File: src/rtl/muldiv_seq_if.sv
// Request/response bundle between the decode/writeback side (master) and the
// multi-cycle multiply/divide sequencer (slave).
interface muldiv_seq_if #(
   parameter int XLEN = 32
);
   logic            req_valid;
   logic            req_ready;
   logic [2:0]      req_funct3;
   logic [XLEN-1:0] req_rs1;
   logic [XLEN-1:0] req_rs2;
   logic            resp_valid;
   logic            resp_ready;
   logic [XLEN-1:0] resp_data;

   modport master (
      output req_valid, req_funct3, req_rs1, req_rs2, resp_ready,
      input  req_ready, resp_valid, resp_data
   );

   modport slave (
      input  req_valid, req_funct3, req_rs1, req_rs2, resp_ready,
      output req_ready, resp_valid, resp_data
   );
endinterface

File: src/rtl/muldiv_seq.sv
// Iterative RV32M multiply/divide that borrows the core ALU: shift-add for MUL*,
// restoring division for DIV*/REM*, with sign fix-up on magnitudes.
//
// state    | meaning
// ---------+-------------------------------------------------------------
// IDLE     | waiting for a request, req_ready high
// PREP     | take operand magnitudes, record negate flag, catch divide-by-zero
// MUL_IT   | one shift-add step per cycle on the borrowed ALU (add)
// DIV_IT   | one restoring-division step per cycle on the borrowed ALU (sub)
// FIXUP    | negate and select the result word into resp_data
// DONE     | resp_valid held until writeback accepts
module muldiv_seq #(
   parameter int XLEN  = 32,
   parameter int ITERS = XLEN
) (
   input  logic            clk,
   input  logic            reset,
   input  logic            flush,
   muldiv_seq_if.slave     bus,
   output logic            busy,
   output logic            alu_en,
   output logic [3:0]      alu_op,
   output logic [XLEN-1:0] alu_in1,
   output logic [XLEN-1:0] alu_in2,
   input  logic [XLEN-1:0] alu_result
);

   localparam int CW = $clog2(ITERS);
   localparam logic [3:0] ALU_ADD = 4'b0000;
   localparam logic [3:0] ALU_SUB = 4'b0001;

   typedef enum logic [2:0] {
      S_IDLE, S_PREP, S_MUL_IT, S_DIV_IT, S_FIXUP, S_DONE
   } state_t;

   state_t          state_q;
   logic [CW-1:0]   cnt_q;
   logic [2:0]      funct3_q;
   logic [XLEN-1:0] rs1_q, rs2_q;
   logic [XLEN-1:0] hi_q, lo_q, opb_q;
   logic            neg_q;
   logic [XLEN-1:0] resp_data_q;
   logic            resp_valid_q, busy_q, req_ready_q, alu_en_q;
   logic [3:0]      alu_op_q;

   logic [XLEN-1:0]   sh, abs1, abs2;
   logic              take, carry, sgn1, sgn2, sign1, sign2, neg_d, div0;
   logic [XLEN-1:0]   mul_hi_d, mul_lo_d, div_rem_d, div_quo_d, result_d;
   logic [2*XLEN-1:0] prod, prod_n;

   // hi/lo/opb are shared: acc_hi/acc_lo/mcand when multiplying, rem/quo/dvs when dividing
   always_comb begin
      sh        = {hi_q[XLEN-2:0], lo_q[XLEN-1]};
      take      = hi_q[XLEN-1] | (sh >= opb_q);
      carry     = (alu_result < hi_q);
      mul_hi_d  = {carry, alu_result[XLEN-1:1]};
      mul_lo_d  = {alu_result[0], lo_q[XLEN-1:1]};
      div_rem_d = take ? alu_result : sh;
      div_quo_d = {lo_q[XLEN-2:0], take};

      sgn1 = 1'b0;
      sgn2 = 1'b0;
      case (funct3_q)
         3'b000, 3'b001, 3'b100, 3'b110: begin sgn1 = 1'b1; sgn2 = 1'b1; end
         3'b010:                         sgn1 = 1'b1;
         default: ;
      endcase
      sign1 = sgn1 & rs1_q[XLEN-1];
      sign2 = sgn2 & rs2_q[XLEN-1];
      abs1  = sign1 ? -rs1_q : rs1_q;
      abs2  = sign2 ? -rs2_q : rs2_q;
      neg_d = (funct3_q[2] & funct3_q[1]) ? sign1 : (sign1 ^ sign2);
      div0  = funct3_q[2] & (rs2_q == '0);

      prod   = {hi_q, lo_q};
      prod_n = neg_q ? -prod : prod;
      case (funct3_q)
         3'b000:                 result_d = prod_n[XLEN-1:0];
         3'b001, 3'b010, 3'b011: result_d = prod_n[2*XLEN-1:XLEN];
         3'b100, 3'b101:         result_d = neg_q ? -lo_q : lo_q;
         default:                result_d = neg_q ? -hi_q : hi_q;
      endcase
   end

   always_comb begin
      alu_in1 = '0;
      alu_in2 = '0;
      if (state_q == S_MUL_IT) begin
         alu_in1 = hi_q;
         alu_in2 = lo_q[0] ? opb_q : '0;
      end else if (state_q == S_DIV_IT) begin
         alu_in1 = sh;
         alu_in2 = opb_q;
      end
   end

   always_ff @(posedge clk) begin
      if (reset) begin
         state_q      <= S_IDLE;
         cnt_q        <= '0;
         funct3_q     <= '0;
         rs1_q        <= '0;
         rs2_q        <= '0;
         hi_q         <= '0;
         lo_q         <= '0;
         opb_q        <= '0;
         neg_q        <= 1'b0;
         resp_data_q  <= '0;
         resp_valid_q <= 1'b0;
         busy_q       <= 1'b0;
         req_ready_q  <= 1'b1;
         alu_en_q     <= 1'b0;
         alu_op_q     <= ALU_ADD;
      end else if (flush) begin
         // abort wins over both handshakes; resp_data keeps its last value
         state_q      <= S_IDLE;
         resp_valid_q <= 1'b0;
         busy_q       <= 1'b0;
         req_ready_q  <= 1'b1;
         alu_en_q     <= 1'b0;
         alu_op_q     <= ALU_ADD;
      end else begin
         case (state_q)
            S_IDLE: begin
               if (bus.req_valid && req_ready_q) begin
                  funct3_q    <= bus.req_funct3;
                  rs1_q       <= bus.req_rs1;
                  rs2_q       <= bus.req_rs2;
                  state_q     <= S_PREP;
                  busy_q      <= 1'b1;
                  req_ready_q <= 1'b0;
               end
            end
            S_PREP: begin
               cnt_q <= '0;
               neg_q <= neg_d;
               hi_q  <= '0;
               if (div0) begin
                  resp_data_q  <= funct3_q[1] ? rs1_q : '1;
                  resp_valid_q <= 1'b1;
                  state_q      <= S_DONE;
               end else if (funct3_q[2]) begin
                  lo_q     <= abs1;
                  opb_q    <= abs2;
                  alu_en_q <= 1'b1;
                  alu_op_q <= ALU_SUB;
                  state_q  <= S_DIV_IT;
               end else begin
                  lo_q     <= abs2;
                  opb_q    <= abs1;
                  alu_en_q <= 1'b1;
                  alu_op_q <= ALU_ADD;
                  state_q  <= S_MUL_IT;
               end
            end
            S_MUL_IT, S_DIV_IT: begin
               hi_q  <= (state_q == S_MUL_IT) ? mul_hi_d : div_rem_d;
               lo_q  <= (state_q == S_MUL_IT) ? mul_lo_d : div_quo_d;
               cnt_q <= cnt_q + 1'b1;
               if (cnt_q == CW'(ITERS - 1)) begin
                  alu_en_q <= 1'b0;
                  alu_op_q <= ALU_ADD;
                  state_q  <= S_FIXUP;
               end
            end
            S_FIXUP: begin
               resp_data_q  <= result_d;
               resp_valid_q <= 1'b1;
               state_q      <= S_DONE;
            end
            S_DONE: begin
               if (bus.resp_ready) begin
                  resp_valid_q <= 1'b0;
                  busy_q       <= 1'b0;
                  req_ready_q  <= 1'b1;
                  state_q      <= S_IDLE;
               end
            end
            default: state_q <= S_IDLE;
         endcase
      end
   end

   assign bus.req_ready  = req_ready_q;
   assign bus.resp_valid = resp_valid_q;
   assign bus.resp_data  = resp_data_q;
   assign busy           = busy_q;
   assign alu_en         = alu_en_q;
   assign alu_op         = alu_op_q;

endmodule

File: src/flat_wrapper.sv
// flat-port wrapper written by rule: the top's interface ports become plain ports
module muldiv_seq_flat 
#(
   parameter int XLEN  = 32,
   parameter int ITERS = XLEN
)
  (clk, reset, flush, busy, alu_en, alu_op, alu_in1, alu_in2, alu_result, bus_req_valid, bus_req_funct3, bus_req_rs1, bus_req_rs2, bus_resp_ready, bus_req_ready, bus_resp_valid, bus_resp_data);
  muldiv_seq_if #(.XLEN(XLEN)) bus_i ();
  input  logic clk;
  input  logic reset;
  input  logic flush;
  output logic busy;
  output logic alu_en;
  output logic [3:0] alu_op;
  output logic [XLEN-1:0] alu_in1;
  output logic [XLEN-1:0] alu_in2;
  input  logic [XLEN-1:0] alu_result;
  input wire logic [$bits(bus_i.req_valid)-1:0] bus_req_valid;
  input wire logic [$bits(bus_i.req_funct3)-1:0] bus_req_funct3;
  input wire logic [$bits(bus_i.req_rs1)-1:0] bus_req_rs1;
  input wire logic [$bits(bus_i.req_rs2)-1:0] bus_req_rs2;
  input wire logic [$bits(bus_i.resp_ready)-1:0] bus_resp_ready;
  output wire logic [$bits(bus_i.req_ready)-1:0] bus_req_ready;
  output wire logic [$bits(bus_i.resp_valid)-1:0] bus_resp_valid;
  output wire logic [$bits(bus_i.resp_data)-1:0] bus_resp_data;
  assign bus_i.req_valid = bus_req_valid;
  assign bus_i.req_funct3 = bus_req_funct3;
  assign bus_i.req_rs1 = bus_req_rs1;
  assign bus_i.req_rs2 = bus_req_rs2;
  assign bus_i.resp_ready = bus_resp_ready;
  assign bus_req_ready = bus_i.req_ready;
  assign bus_resp_valid = bus_i.resp_valid;
  assign bus_resp_data = bus_i.resp_data;
  muldiv_seq #(.XLEN(XLEN), .ITERS(ITERS)) u_core (.clk(clk), .reset(reset), .flush(flush), .bus(bus_i), .busy(busy), .alu_en(alu_en), .alu_op(alu_op), .alu_in1(alu_in1), .alu_in2(alu_in2), .alu_result(alu_result));
endmodule
File: config.mk
export PLATFORM = asap7
export DESIGN_NAME = muldiv_seq_flat
export DESIGN_NICKNAME = d
export VERILOG_FILES = /design/src/rtl/muldiv_seq_if.sv /design/src/rtl/muldiv_seq.sv /design/src/flat_wrapper.sv
export SDC_FILE = /design/constraint.sdc
export NUM_CORES = 1
export LEC_CHECK = 0
export ABC_AREA = 0
export BUFFER_PORTS_ARGS = -buffer_cell BUFx3_ASAP7_75t_R
export CORE_UTILIZATION = 60
export CORNER = TC
export CTS_CLUSTER_DIAMETER = 10
export DETAILED_ROUTE_END_ITERATION = 8
export HOLD_SLACK_MARGIN = 5.0
export PLACE_DENSITY = 0.82
export SYNTH_ARGS = -nofsm -noshare
export SYNTH_HDL_FRONTEND = slang
export SYNTH_SLANG_ARGS = --single-unit
File: constraint.sdc
# times in ps, capacitances in fF
create_clock -name clk -period 570 [get_ports clk]
set_clock_uncertainty 10 [all_clocks]
set_input_delay 85.5 -clock clk [delete_from_list [all_inputs] [get_ports clk]]
set_output_delay 85.5 -clock clk [all_outputs]
set_load 1 [all_outputs]
==> results of run 1 <==
## per-stage QoR
step           hold WS (ps)  area, um2  util [%]  setup WS, ps
5_1_grt                11.2        273      66.4          23.1
3_5_place_dp           50.6        260      63.3          83.5
4_1_cts                6.08        272      66.3          9.02
3_3_place_gp           49.3        260      63.3          89.0
2_1_floorplan          46.4        248         -           149
6_report               17.2        273      66.4          42.7
## cell usage after synthesis
| cell type | count | area (um2) |
|---|---|---|
| XOR2x2 | 43 | 6.90 |
| INVx1 | 112 | 4.90 |
| OR3x1 | 51 | 4.46 |
| OA211x2 | 206 | 24.0 |
| AO22x1 | 21 | 2.76 |
| NOR3x1 | 2 | 0.321 |
| AO221x1 | 69 | 10.1 |
| AOI21x1 | 29 | 3.38 |
| AO222x2 | 3 | 0.525 |
| BUFx2 | 183 | 13.3 |
| AO31x2 | 1 | 0.233 |
| BUFx3 | 10 | 0.875 |
| AOI22x1 | 10 | 1.46 |
| AOI211x1 | 45 | 7.87 |
| OAI22x1 | 2 | 0.292 |
| NAND2x1 | 185 | 16.2 |
| AND3x1 | 61 | 5.34 |
| XNOR2x2 | 107 | 17.2 |
| BUFx4f | 2 | 0.233 |
| NAND3x1 | 1 | 0.160 |
| BUFx6f | 4 | 0.583 |
| OA21x2 | 38 | 3.88 |
| DFFHQNx1 | 209 | 60.9 |
| AND5x2 | 7 | 2.04 |
| AND4x1 | 38 | 3.88 |
| AO33x2 | 2 | 0.292 |
| AND2x2 | 96 | 8.40 |
| OA222x2 | 3 | 0.525 |
| AO211x2 | 5 | 1.17 |
| OAI21x1 | 20 | 2.33 |
| OA22x2 | 12 | 1.75 |
| AO21x2 | 1 | 0.102 |
| OR4x1 | 4 | 0.408 |
| AND5x1 | 16 | 1.87 |
| OA221x2 | 1 | 0.233 |
| AND4x2 | 1 | 0.117 |
| TIELOx1 | 1 | 0.0437 |
| OR5x1 | 1 | 0.117 |
| OR2x2 | 65 | 5.69 |
| NOR2x1 | 110 | 9.62 |
| MAJx2 | 7 | 0.919 |
| AO32x1 | 50 | 5.83 |
| AO21x1 | 196 | 17.1 |
## area by class of cell
type,count,area [um2]
Tie cell,3,0.131
Inverter,112,4.96
Fill cell,2173,138
Timing Repair Buffer,323,27.8
Clock inverter,2,0.146
Clock buffer,46,7.26
Multi-Input combinational cell,1509,167
Sequential cell,209,61.0
Tap cell,150,4.37
## timing repair
item,CTS,global route
setup endpoints to repair,0,16
setup buffers,0,7
hold buffers,67,1
endpoints found under the hold margin,67,1
## path summary, 6_finish.rpt
path	slack [ps]	endpoint	depth (start not counted)
max	43	alu_in2[30]	7
min	17	u_core.funct3_q[2]	3
max reg2reg	78	u_core.lo_q[10]	10
min reg2reg	50	u_core.bus.resp_data[10]	1
## worst register-to-register path: cells and delay by family (launching register included)
kind            cells  stage delay (ps)
simple gates        5              223
compound gates      4              118
flops               1               71
buf+inv             1               57
## logic make-up after synthesis
group | count (synthesis) | share of synthesized area (%)
xor gates and xnor gates | 150 | 9.69
adders and majority gates | 7 | 0.370
AOI/OAI and AO/OA | 714 | 33.8
buffers and inverters | 311 | 8.03
DFF | 209 | 24.5
and+or+nand+nor | 638 | 23.6
other | 1 | 0.0176
## power groups by stage
stage / clock [mW] / combinational [mW] / sequential (mW)
detailed placement: 0 / 0.517 / 0.543
finish: 0.411 / 0.536 / 0.530
CTS: 0.410 / 0.527 / 0.529
global route: 0.425 / 0.551 / 0.531
floorplan: 0 / 0.464 / 0.523
global placement: 0 / 0.513 / 0.542
## routing by layer
| metal | track usage, % | vias up | routed length [um] | share of wire, % |
|---|---|---|---|---|
| M2 | 36.8 | 11301 | 2290 | 32 |
| M5 | 5.48 | 4 | 367 | 5.1 |
| M1 | - | 7661 | - | - |
| M6 | 0 | 0 | 4 | 0.056 |
| M7 | 0 | - | 0 | 0 |
| M3 | 32.9 | 2067 | 3430 | 48 |
| M4 | 4.80 | 267 | 1050 | 15 |
## state kept, by name, summed over array words and instances, names as in the netlist, 3 cells and up
signal and flops:
u_core.hi_q 32, u_core.rs2_q 32, u_core.rs1_q 32, u_core.cnt_q 5, u_core.state_q 3, u_core.lo_q 32
u_core.funct3_q 3, u_core.bus.resp_data 32, u_core.opb_q 32
==> impl_metrics.csv, run 1 <==
group,metric,value,unit
grt,grt_pass1_vias,18480,
worst_setup_path,critPathLaunch,"u_core.state_q[1]",
grt,overflow,0,
cells_and_area,drive_gt1_share,44.3,%
drt,first_pass_iters,4,
sta,fin_crit_sh,92.5,%
drt,routedWlPerCell,3.03,um
clock_network,cts_buffer_depth,3,
run_status,status,"complete, no violations",
drt,ant_nets,0,
clock_network,cts_inserted_buffers,26,
placed_design,io_buffers,204,
worst_setup_path,r2r-start,"u_core.rs2_q[1]",
sta,hold_viol,0,
drt,routed_via_density,9.05,
power_and_ir_drop,power,1.48,mW
cells_and_area,layout_common_cells,"BUFx3 (247), OA211x2 (206), DFFHQNx1 (206)",
power_and_ir_drop,switchingPower,0.489,mW
clock_network,cts.clk_slew.worst_paths,16,ps
sta,maxSlewViolCount,0,
run,cap_violations,0,
cells_and_area,fin_nets,2288,
placed_design,dp_hpwl,5.35,mm
power_and_ir_drop,internal-power,0.988,mW
cells_and_area,instances_no_fill,2354,
grt,grt_max_degree,66,
sta,relSlewSlack,23.2,%
worst_setup_path,end_kind,"primary output",
worst_setup_path,critPathKind,"flop to primary output",
synthesis,synth_warnings,1,
hold_path,hp-start,"bus_req_funct3[2]",
clock_network,cts.sinks,209,
die,die_w,22.3,um
clock_network,root_buffer,"BUFx4",
sta,rsz0062_at_grt,"no",
worst_setup_path,crit_buf_inv,4,
die,dieArea,499,um2
drt,drt_iter0_drc,859,
worst_setup_path,crit_chain,"INVx1, NAND2x1, BUFx3, AO21x2, BUFx6f, NOR2x1, BUFx3",
worst_setup_path,cp-start-kind,"flop",
clock_network,cts-htree-levels,1,
sta,max_freq,1900,MHz
placed_design,gp_congestion,0.664,
sta,worst_pin_slew,246,ps
clock_network,cts_resized,0,
drt,drc_errors,0,
clock_network,clk_latency,106,ps
power_and_ir_drop,switching_share,33.1,%
worst_setup_path,cpMostUsedCell,"BUFx3",
worst_setup_path,crit_path_max_incr_delay,78,ps
die,num_rows,75,
sta,min_period,527,ps
worst_setup_path,required,475,ps
synthesis,synth_seq_cells,209,
synthesis,synth.distinct_cells,43,
placed_design,dp.cells,2231,
worst_setup_path,critPathArrivalTime,432,ps
die,core,411,um2
die,die_h,22.3,um
drt,vias,21300,
synthesis,synth.yosys.seq_area_share,24.5,%
power_and_ir_drop,power_density,5410,nW/um2
sta,fin_tns_setup,0,ps
synthesis,syn_area,248,um2
hold_path,hp-class,"input pin to flop",
cells_and_area,num_antenna_cells,0,
power_and_ir_drop,power_leakage,276,nW
die,io_pins,208,
cells_and_area,area_growth,9.96,%
sta,setup_viol,0,
grt,grt_util_all_layers,16.4,%
synthesis,postSynthAreaPerCell,0.122,um2
clock_network,cts_tree,"built",
power_and_ir_drop,comb_power_share,36.3,%
power_and_ir_drop,seqPwrFrac,35.9,%
power_and_ir_drop,clockPowerShare,27.8,%
worst_setup_path,cp_top_family,"buffers and inverters",
worst_setup_path,path_max_fanout,16,
drt,wl,7.14,mm
synthesis,syn_inst,2030,
die,initial_utilization,60.4,%
power_and_ir_drop,ir_worst_vdd,2600,uV
worst_setup_path,crit_path_top_delay_cell,"DFFHQNx1",
cells_and_area,layout_commonest_cell,"BUFx3",
grt,grt_pass1_wl,10.5,mm
No activity file was read; power rests on OpenSTA's default activity.
==> run 2, diff against run 1 <==
--- a/config.mk
+++ b/config.mk
@@ -5,14 +5,15 @@
 export SDC_FILE = /design/constraint.sdc
 export NUM_CORES = 1
 export LEC_CHECK = 0
-export ABC_AREA = 0
+export ABC_AREA = 1
 export BUFFER_PORTS_ARGS = -buffer_cell BUFx3_ASAP7_75t_R
 export CORE_UTILIZATION = 60
 export CORNER = TC
 export CTS_CLUSTER_DIAMETER = 10
 export DETAILED_ROUTE_END_ITERATION = 8
 export HOLD_SLACK_MARGIN = 5.0
-export PLACE_DENSITY = 0.82
+export MAX_ROUTING_LAYER = M5
+export PLACE_DENSITY = 0.81
 export SYNTH_ARGS = -nofsm -noshare
 export SYNTH_HDL_FRONTEND = slang
 export SYNTH_SLANG_ARGS = --single-unit
==> run 2 against run 1 <==
- first-iteration DRC count fell by 47%
- final cell count grew 18%
- critical path depth increased by 6
- combinational power up 13%
- final area rose by 12%
- die area grew 14%
- hold slack worse by 1.8 ps
- largest cell class unchanged
==> impl_metrics.csv, run 2 <==
group,metric,value,unit
cells_and_area,fill_cells,2476,
worst_setup_path,critPathKind,"flop to flop",
cells_and_area,layout_common_cells,"NAND2x1 (333), INVx1 (234), BUFx3 (234)",
run_status,status,"complete, no violations",
clock_network,root_buffer,"BUFx8",
synthesis,ys_top_cells_by_area,"DFFHQNx1 (21%), NAND2x1 (10%), AOI21x1 (9.1%), OAI21x1 (8.3%), NOR2x1 (6.0%)",
drt,first_pass_iters,4,
grt,grt_pass1_vias,20747,
synthesis,synth_top_area_share,21.3,%
die,io_pins,208,
worst_setup_path,required,629,ps
worst_setup_path,path_max_fanout,31,
worst_setup_path,cp-start-kind,"flop",
worst_setup_path,crit_buf_inv,1,
drt,routed_via_density,8.29,
hold_path,hp-class,"input pin to flop",
worst_setup_path,end_kind,"flop",
synthesis,synth_seq_cells,209,
sta,hold_slack,15.4,ps
clock_network,postCtsSetupBuffers,0,
power_and_ir_drop,power_leakage,300,nW
sta,min_period,540,ps
die,die_h,23.8,um
worst_setup_path,crit_path_max_incr_delay,74,ps
clock_network,hold_buffers,0,
placed_design,dp_hpwl,6.25,mm
clock_network,cts_tree,"built",
worst_setup_path,cp_top_family,"simple AND/OR/NAND/NOR gates",
power_and_ir_drop,ir_worst_vdd,3370,uV
sta,worst_pin_slew,263,ps
die,dieArea,569,um2
placed_design,dpl_cell_area,299,um2
die,core,471,um2
cells_and_area,drive_gt1_share,28.2,%
drt,drc_errors,0,
placed_design,io_buffers,204,
sta,maxSlewViolCount,0,
synthesis,syn_area,286,um2
sta,max_freq,1850,MHz
drt,ant_nets,0,
sta,relSlewSlack,17.8,%
clock_network,cts_buffer_depth,3,
synthesis,synth.distinct_cells,43,
clock_network,cts_resized,0,
sta,hold_viol,0,
worst_setup_path,critPathArrivalTime,599,ps
run,cap_violations,0,
drt,vias,22933,
cells_and_area,fin_area,305,um2
sta,fin_tns_setup,0,ps
drt,drt_iter0_drc,455,
sta,fin_crit_sh,94.7,%
die,num_rows,80,
cells_and_area,fin_nets,2702,
cells_and_area,area_growth,6.45,%
grt,grt_util_all_layers,21.0,%
die,initial_utilization,60.8,%
synthesis,yosysTopAreaCell,"DFFHQNx1",
synthesis,synth_warnings,1,
clock_network,clk_latency,89,ps
sta,setup_viol,0,
clock_network,cts.sinks,209,
synthesis,async_flop_share,0,%
synthesis,yosysMostFrequentCell,"NAND2x1",
die,die_w,23.8,um
synthesis,syn_inst,2515,
synthesis,synth_top_flop_cell,"DFFHQNx1",
worst_setup_path,cpMostUsedCell,"NOR2x2",
synthesis,postSynthAreaPerCell,0.114,um2
cells_and_area,layout_commonest_cell,"NAND2x1",
worst_setup_path,crit_chain,"NAND2x2, NOR2x2, NAND3x2, NOR3x2, NAND3x2, NOR2x2, NAND2x2, NOR2x2, NOR2x2, NOR2x2, INVx5, NOR2x1, NOR2x2",
drt,wl,7.76,mm
clock_network,cts.clk_slew.worst_paths,18,ps
clock_network,cts_inserted_buffers,14,
drt,routedWlPerCell,2.81,um
synthesis,netlist_top_cells_count,"NAND2x1 (333), INVx1 (237), AOI21x1 (223), DFFHQNx1 (209), OAI21x1 (204)",
grt,overflow,0,
cells_and_area,num_antenna_cells,0,
sta,rsz0062_at_grt,"no",
synthesis,synth.yosys.seq_area_share,21.3,%
grt,grt_pass1_wl,11.5,mm
grt,grt_max_degree,97,
worst_setup_path,crit_path_top_delay_cell,"DFFHQNx1",
placed_design,gp_congestion,0.717,
clock_network,cts-htree-levels,1,
power_and_ir_drop,power_density,4850,nW/um2
[run 2: metrics by stage]
stage	power (mW)	std cells	util [%]	worst slack [ps]
finish	1.48	2766	64.7	30.4
floorplan	1.05	2517	-	155
global placement	1.13	2742	63.5	54.4
CTS	1.47	2766	64.7	43.3
detailed placement	1.14	2742	63.5	46.7
global route	1.51	2766	64.7	12.0
[run 2: final timing paths]
check             cells past startpoint       startpoint  slack [ps]                        to
setup / recovery                     13  u_core.rs2_q[0]          30  u_core.bus.resp_data[11]
hold / removal                        2  bus_req_rs2[23]          15          u_core.rs2_q[23]
setup reg to reg                     13  u_core.rs2_q[0]          30  u_core.bus.resp_data[11]
hold reg to reg                       1  u_core.cnt_q[1]          50           u_core.cnt_q[1]
[run 2: layout make-up]
type                            count  area [um2]  area share (%)
Multi-Input combinational cell   1886         201            65.9
Clock inverter                      6        1.02           0.335
Clock buffer                       18        4.48            1.47
Tap cell                          160        4.67            1.53
Sequential cell                   209        61.0            20.0
Tie cell                            3       0.131          0.0430
Timing Repair Buffer              244        21.9            7.19
Inverter                          240        10.6            3.49
[run 2: kinds of logic after synthesis]
logic type | Yosys count | share of synthesized area [%]
DFF | 209 | 21.3
adders and majority gates | 10 | 0.458
AOI/OAI and AO/OA | 858 | 33.5
xor gates and xnor gates | 109 | 6.10
and+or+nand+nor | 909 | 30.2
buffers and inverters | 419 | 8.51
other | 1 | 0.0153
[run 2: worst register-to-register path: cells and delay by family (launching register included)]
family / cells / stage delay, ps
buffers and inverters: 1 / 58
flip-flops: 1 / 74
AND/OR/NAND/NOR: 12 / 378
[run 2: per-layer routing]
metal,vias up,part of all wire (%),wire length [um],GRT usage [%]
M7,-,0,0,-
M6,0,0,0,-
M5,0,5.2,405,4.67
M4,271,12,893,4.00
M3,1728,50,3900,34.4
M2,12351,33,2570,34.9
M1,8583,-,-,-
[run 2: where the power goes]
| part | leakage, nW | internal [mW] | switching (mW) |
|---|---|---|---|
| sequential | 46.5 | 0.481 | 0.0482 |
| combinational | 246 | 0.248 | 0.359 |
| clock | 7.71 | 0.170 | 0.172 |
==> run 3, diff against run 2 <==
--- a/config.mk
+++ b/config.mk
@@ -5,7 +5,6 @@
 export SDC_FILE = /design/constraint.sdc
 export NUM_CORES = 1
 export LEC_CHECK = 0
-export ABC_AREA = 1
 export BUFFER_PORTS_ARGS = -buffer_cell BUFx3_ASAP7_75t_R
 export CORE_UTILIZATION = 60
 export CORNER = TC
@@ -13,7 +12,8 @@
 export DETAILED_ROUTE_END_ITERATION = 8
 export HOLD_SLACK_MARGIN = 5.0
 export MAX_ROUTING_LAYER = M5
-export PLACE_DENSITY = 0.81
+export PLACE_DENSITY = 0.82
+export RECOVER_POWER = 50
 export SYNTH_ARGS = -nofsm -noshare
 export SYNTH_HDL_FRONTEND = slang
 export SYNTH_SLANG_ARGS = --single-unit
==> run 3 against run 2 <==
- non-clock buffer count rose by 81
- global-route usage rose by 0.23 points
- core utilization rose by 1.3 points
- final area fell by 11%
- sequential share of layout area rose by 2.5 points
- sequential power barely moved
- largest cell class unchanged
==> impl_metrics.csv, run 3 (synthesis gave the netlist of run 1 again) <==
group,metric,value,unit
drt,vias,21205,
sta,worst_pin_slew,236,ps
sta,fin_tns_setup,0,ps
power_and_ir_drop,power_leakage,272,nW
drt,routedWlPerCell,3.00,um
worst_setup_path,critPathLaunch,"u_core.state_q[1]",
grt,grt_pass1_wl,10.4,mm
grt,grt_max_degree,69,
clock_network,cts_tree,"built",
worst_setup_path,cp-endpoint,"alu_in1[9]",
worst_setup_path,critPathArrivalTime,442,ps
drt,wl,7.07,mm
clock_network,root_buffer,"BUFx4",
grt,grt_util_all_layers,21.2,%
sta,fin_crit_sh,94.4,%
hold_path,hp-class,"input pin to flop",
cells_and_area,area_growth,9.23,%
sta,hold_viol,0,
die,dieArea,499,um2
sta,maxSlewViolCount,0,
cells_and_area,drive_gt1_share,44.1,%
placed_design,dp_hpwl,5.34,mm
drt,routed_via_density,9.00,
clock_network,clk_latency,103,ps
cells_and_area,fin_util,66.0,%
drt,ant_nets,0,
worst_setup_path,path_max_fanout,40,
cells_and_area,fin_nets,2290,
die,die_h,22.3,um
worst_setup_path,rr_worst_depth,10,
grt,overflow,0,
sta,max_freq,1860,MHz
cells_and_area,fill_cells,2186,
die,initial_utilization,60.4,%
die,io_pins,208,
power_and_ir_drop,power_density,5300,nW/um2
drt,routed-wl-m3,3.37,mm
sta,relSlewSlack,26.4,%
worst_setup_path,rrSetupSlack,34,ps
sta,rsz0062_at_grt,"no",
grt,grt_pass1_vias,18271,
clock_network,cts-htree-levels,1,
clock_network,cts_buffer_depth,3,
worst_setup_path,cp-start-kind,"flop",
worst_setup_path,required,475,ps
clock_network,cts_inserted_buffers,26,
die,die_w,22.3,um
die,core,411,um2
die,num_rows,75,
drt,drt_iter0_drc,707,
power_and_ir_drop,ir_worst_vdd,2530,uV
clock_network,cts.sinks,209,
hold_path,hold_path_depth,4,
drt,dr_wl_m4,1.02,mm
cells_and_area,num_antenna_cells,0,
sta,setup_viol,0,
placed_design,io_buffers,204,
worst_setup_path,r2r_end,"u_core.bus.resp_data[28]",
clock_network,cts.clk_slew.worst_paths,17,ps
worst_setup_path,critPathKind,"flop to primary output",
sta,min_period,538,ps
drt,first_pass_iters,5,
drt,routedLengthm2,2.29,mm
placed_design,gp_congestion,0.750,
run,cap_violations,0,
cells_and_area,layout_common_cells,"OA211x2 (206), DFFHQNx1 (206), BUFx3 (201)",
worst_setup_path,r2r-start,"u_core.rs2_q[1]",
run_status,status,"complete, no violations",
worst_setup_path,end_kind,"primary output",
drt,drc_errors,0,
## run 3: changes by cell type in the layout (fill, tap and decap cells not counted), sizes merged, moves of 68 or more
cell,previous run,this run
BUF,262,367
OA211,75,206
AO221,1,69
AOI21,223,29
OAI21,204,20
INV,244,117
XNOR2,14,107
NAND2,335,185
NOR2,209,110
## run 3: layer usage
layer  global-route usage (%)  vias to the layer above  part of all wire [%]
M4                       3.91                      268                    14
M5                       5.80                        0                   5.5
M2                       37.2                    11180                    32
M3                       32.5                     2093                    48
M1                          -                     7664                     -
M7                          -                        -                     0
M6                          -                        0                     0
## run 3: worst max-delay path: stages, from the launching register on
cell	delay [ps]
DFFHQNx1	79
INVx1	49
AND2x2	65
BUFx2	64
OA211x2	52
BUFx3	19
## run 3: timing repair
| action | CTS | global route |
|---|---|---|
| setup buffers | 0 | 5 |
| setup endpoints to repair | 0 | 16 |
| hold buffers | 67 | 1 |
| gates resized for setup | 0 | 0 |
| hold endpoints to repair | 67 | 1 |
## run 3: area by class of cell
cell class / count / area, um2 / area share (%)
well taps: 150 / 4.37 / 1.61
flip-flops and latches: 209 / 61.0 / 22.5
inverters: 112 / 4.94 / 1.82
clock inverters: 5 / 0.365 / 0.134
clock buffers: 42 / 6.34 / 2.34
repair buffers: 325 / 27.1 / 9.98
multi-input cells: 1509 / 167 / 61.6
tie cells: 3 / 0.131 / 0.0484
## run 3: power by group
part	internal (mW)	switching [mW]
Clock	0.210	0.166
Combinational	0.264	0.268
Sequential	0.479	0.0504
## run 3: worst min path at each step
stage	start	end	slack, ps
after floorplan	u_core.bus.resp_data[10]	u_core.bus.resp_data[10]	46
after global placement	u_core.bus.resp_data[10]	u_core.bus.resp_data[10]	49
after detailed placement	u_core.bus.resp_data[10]	u_core.bus.resp_data[10]	49
after CTS	bus_req_rs2[0]	u_core.rs2_q[0]	6
after global routing	bus_req_rs2[9]	u_core.rs2_q[9]	14
final	bus_req_valid	u_core.bus.req_ready	20
## run 3: metrics by stage
step                hold WS, ps  instances  cell area, um2  total power [mW]  setup slack [ps]
floorplan                  46.4       2032             248             0.987               149
global placement           49.4       2235             261              1.06              88.6
detailed placement         49.2       2235             261              1.06              82.6
CTS                        5.92       2349             272              1.43              7.55
global route               14.2       2355             271              1.47              20.6
finish                     20.3       2355             271              1.44              32.0
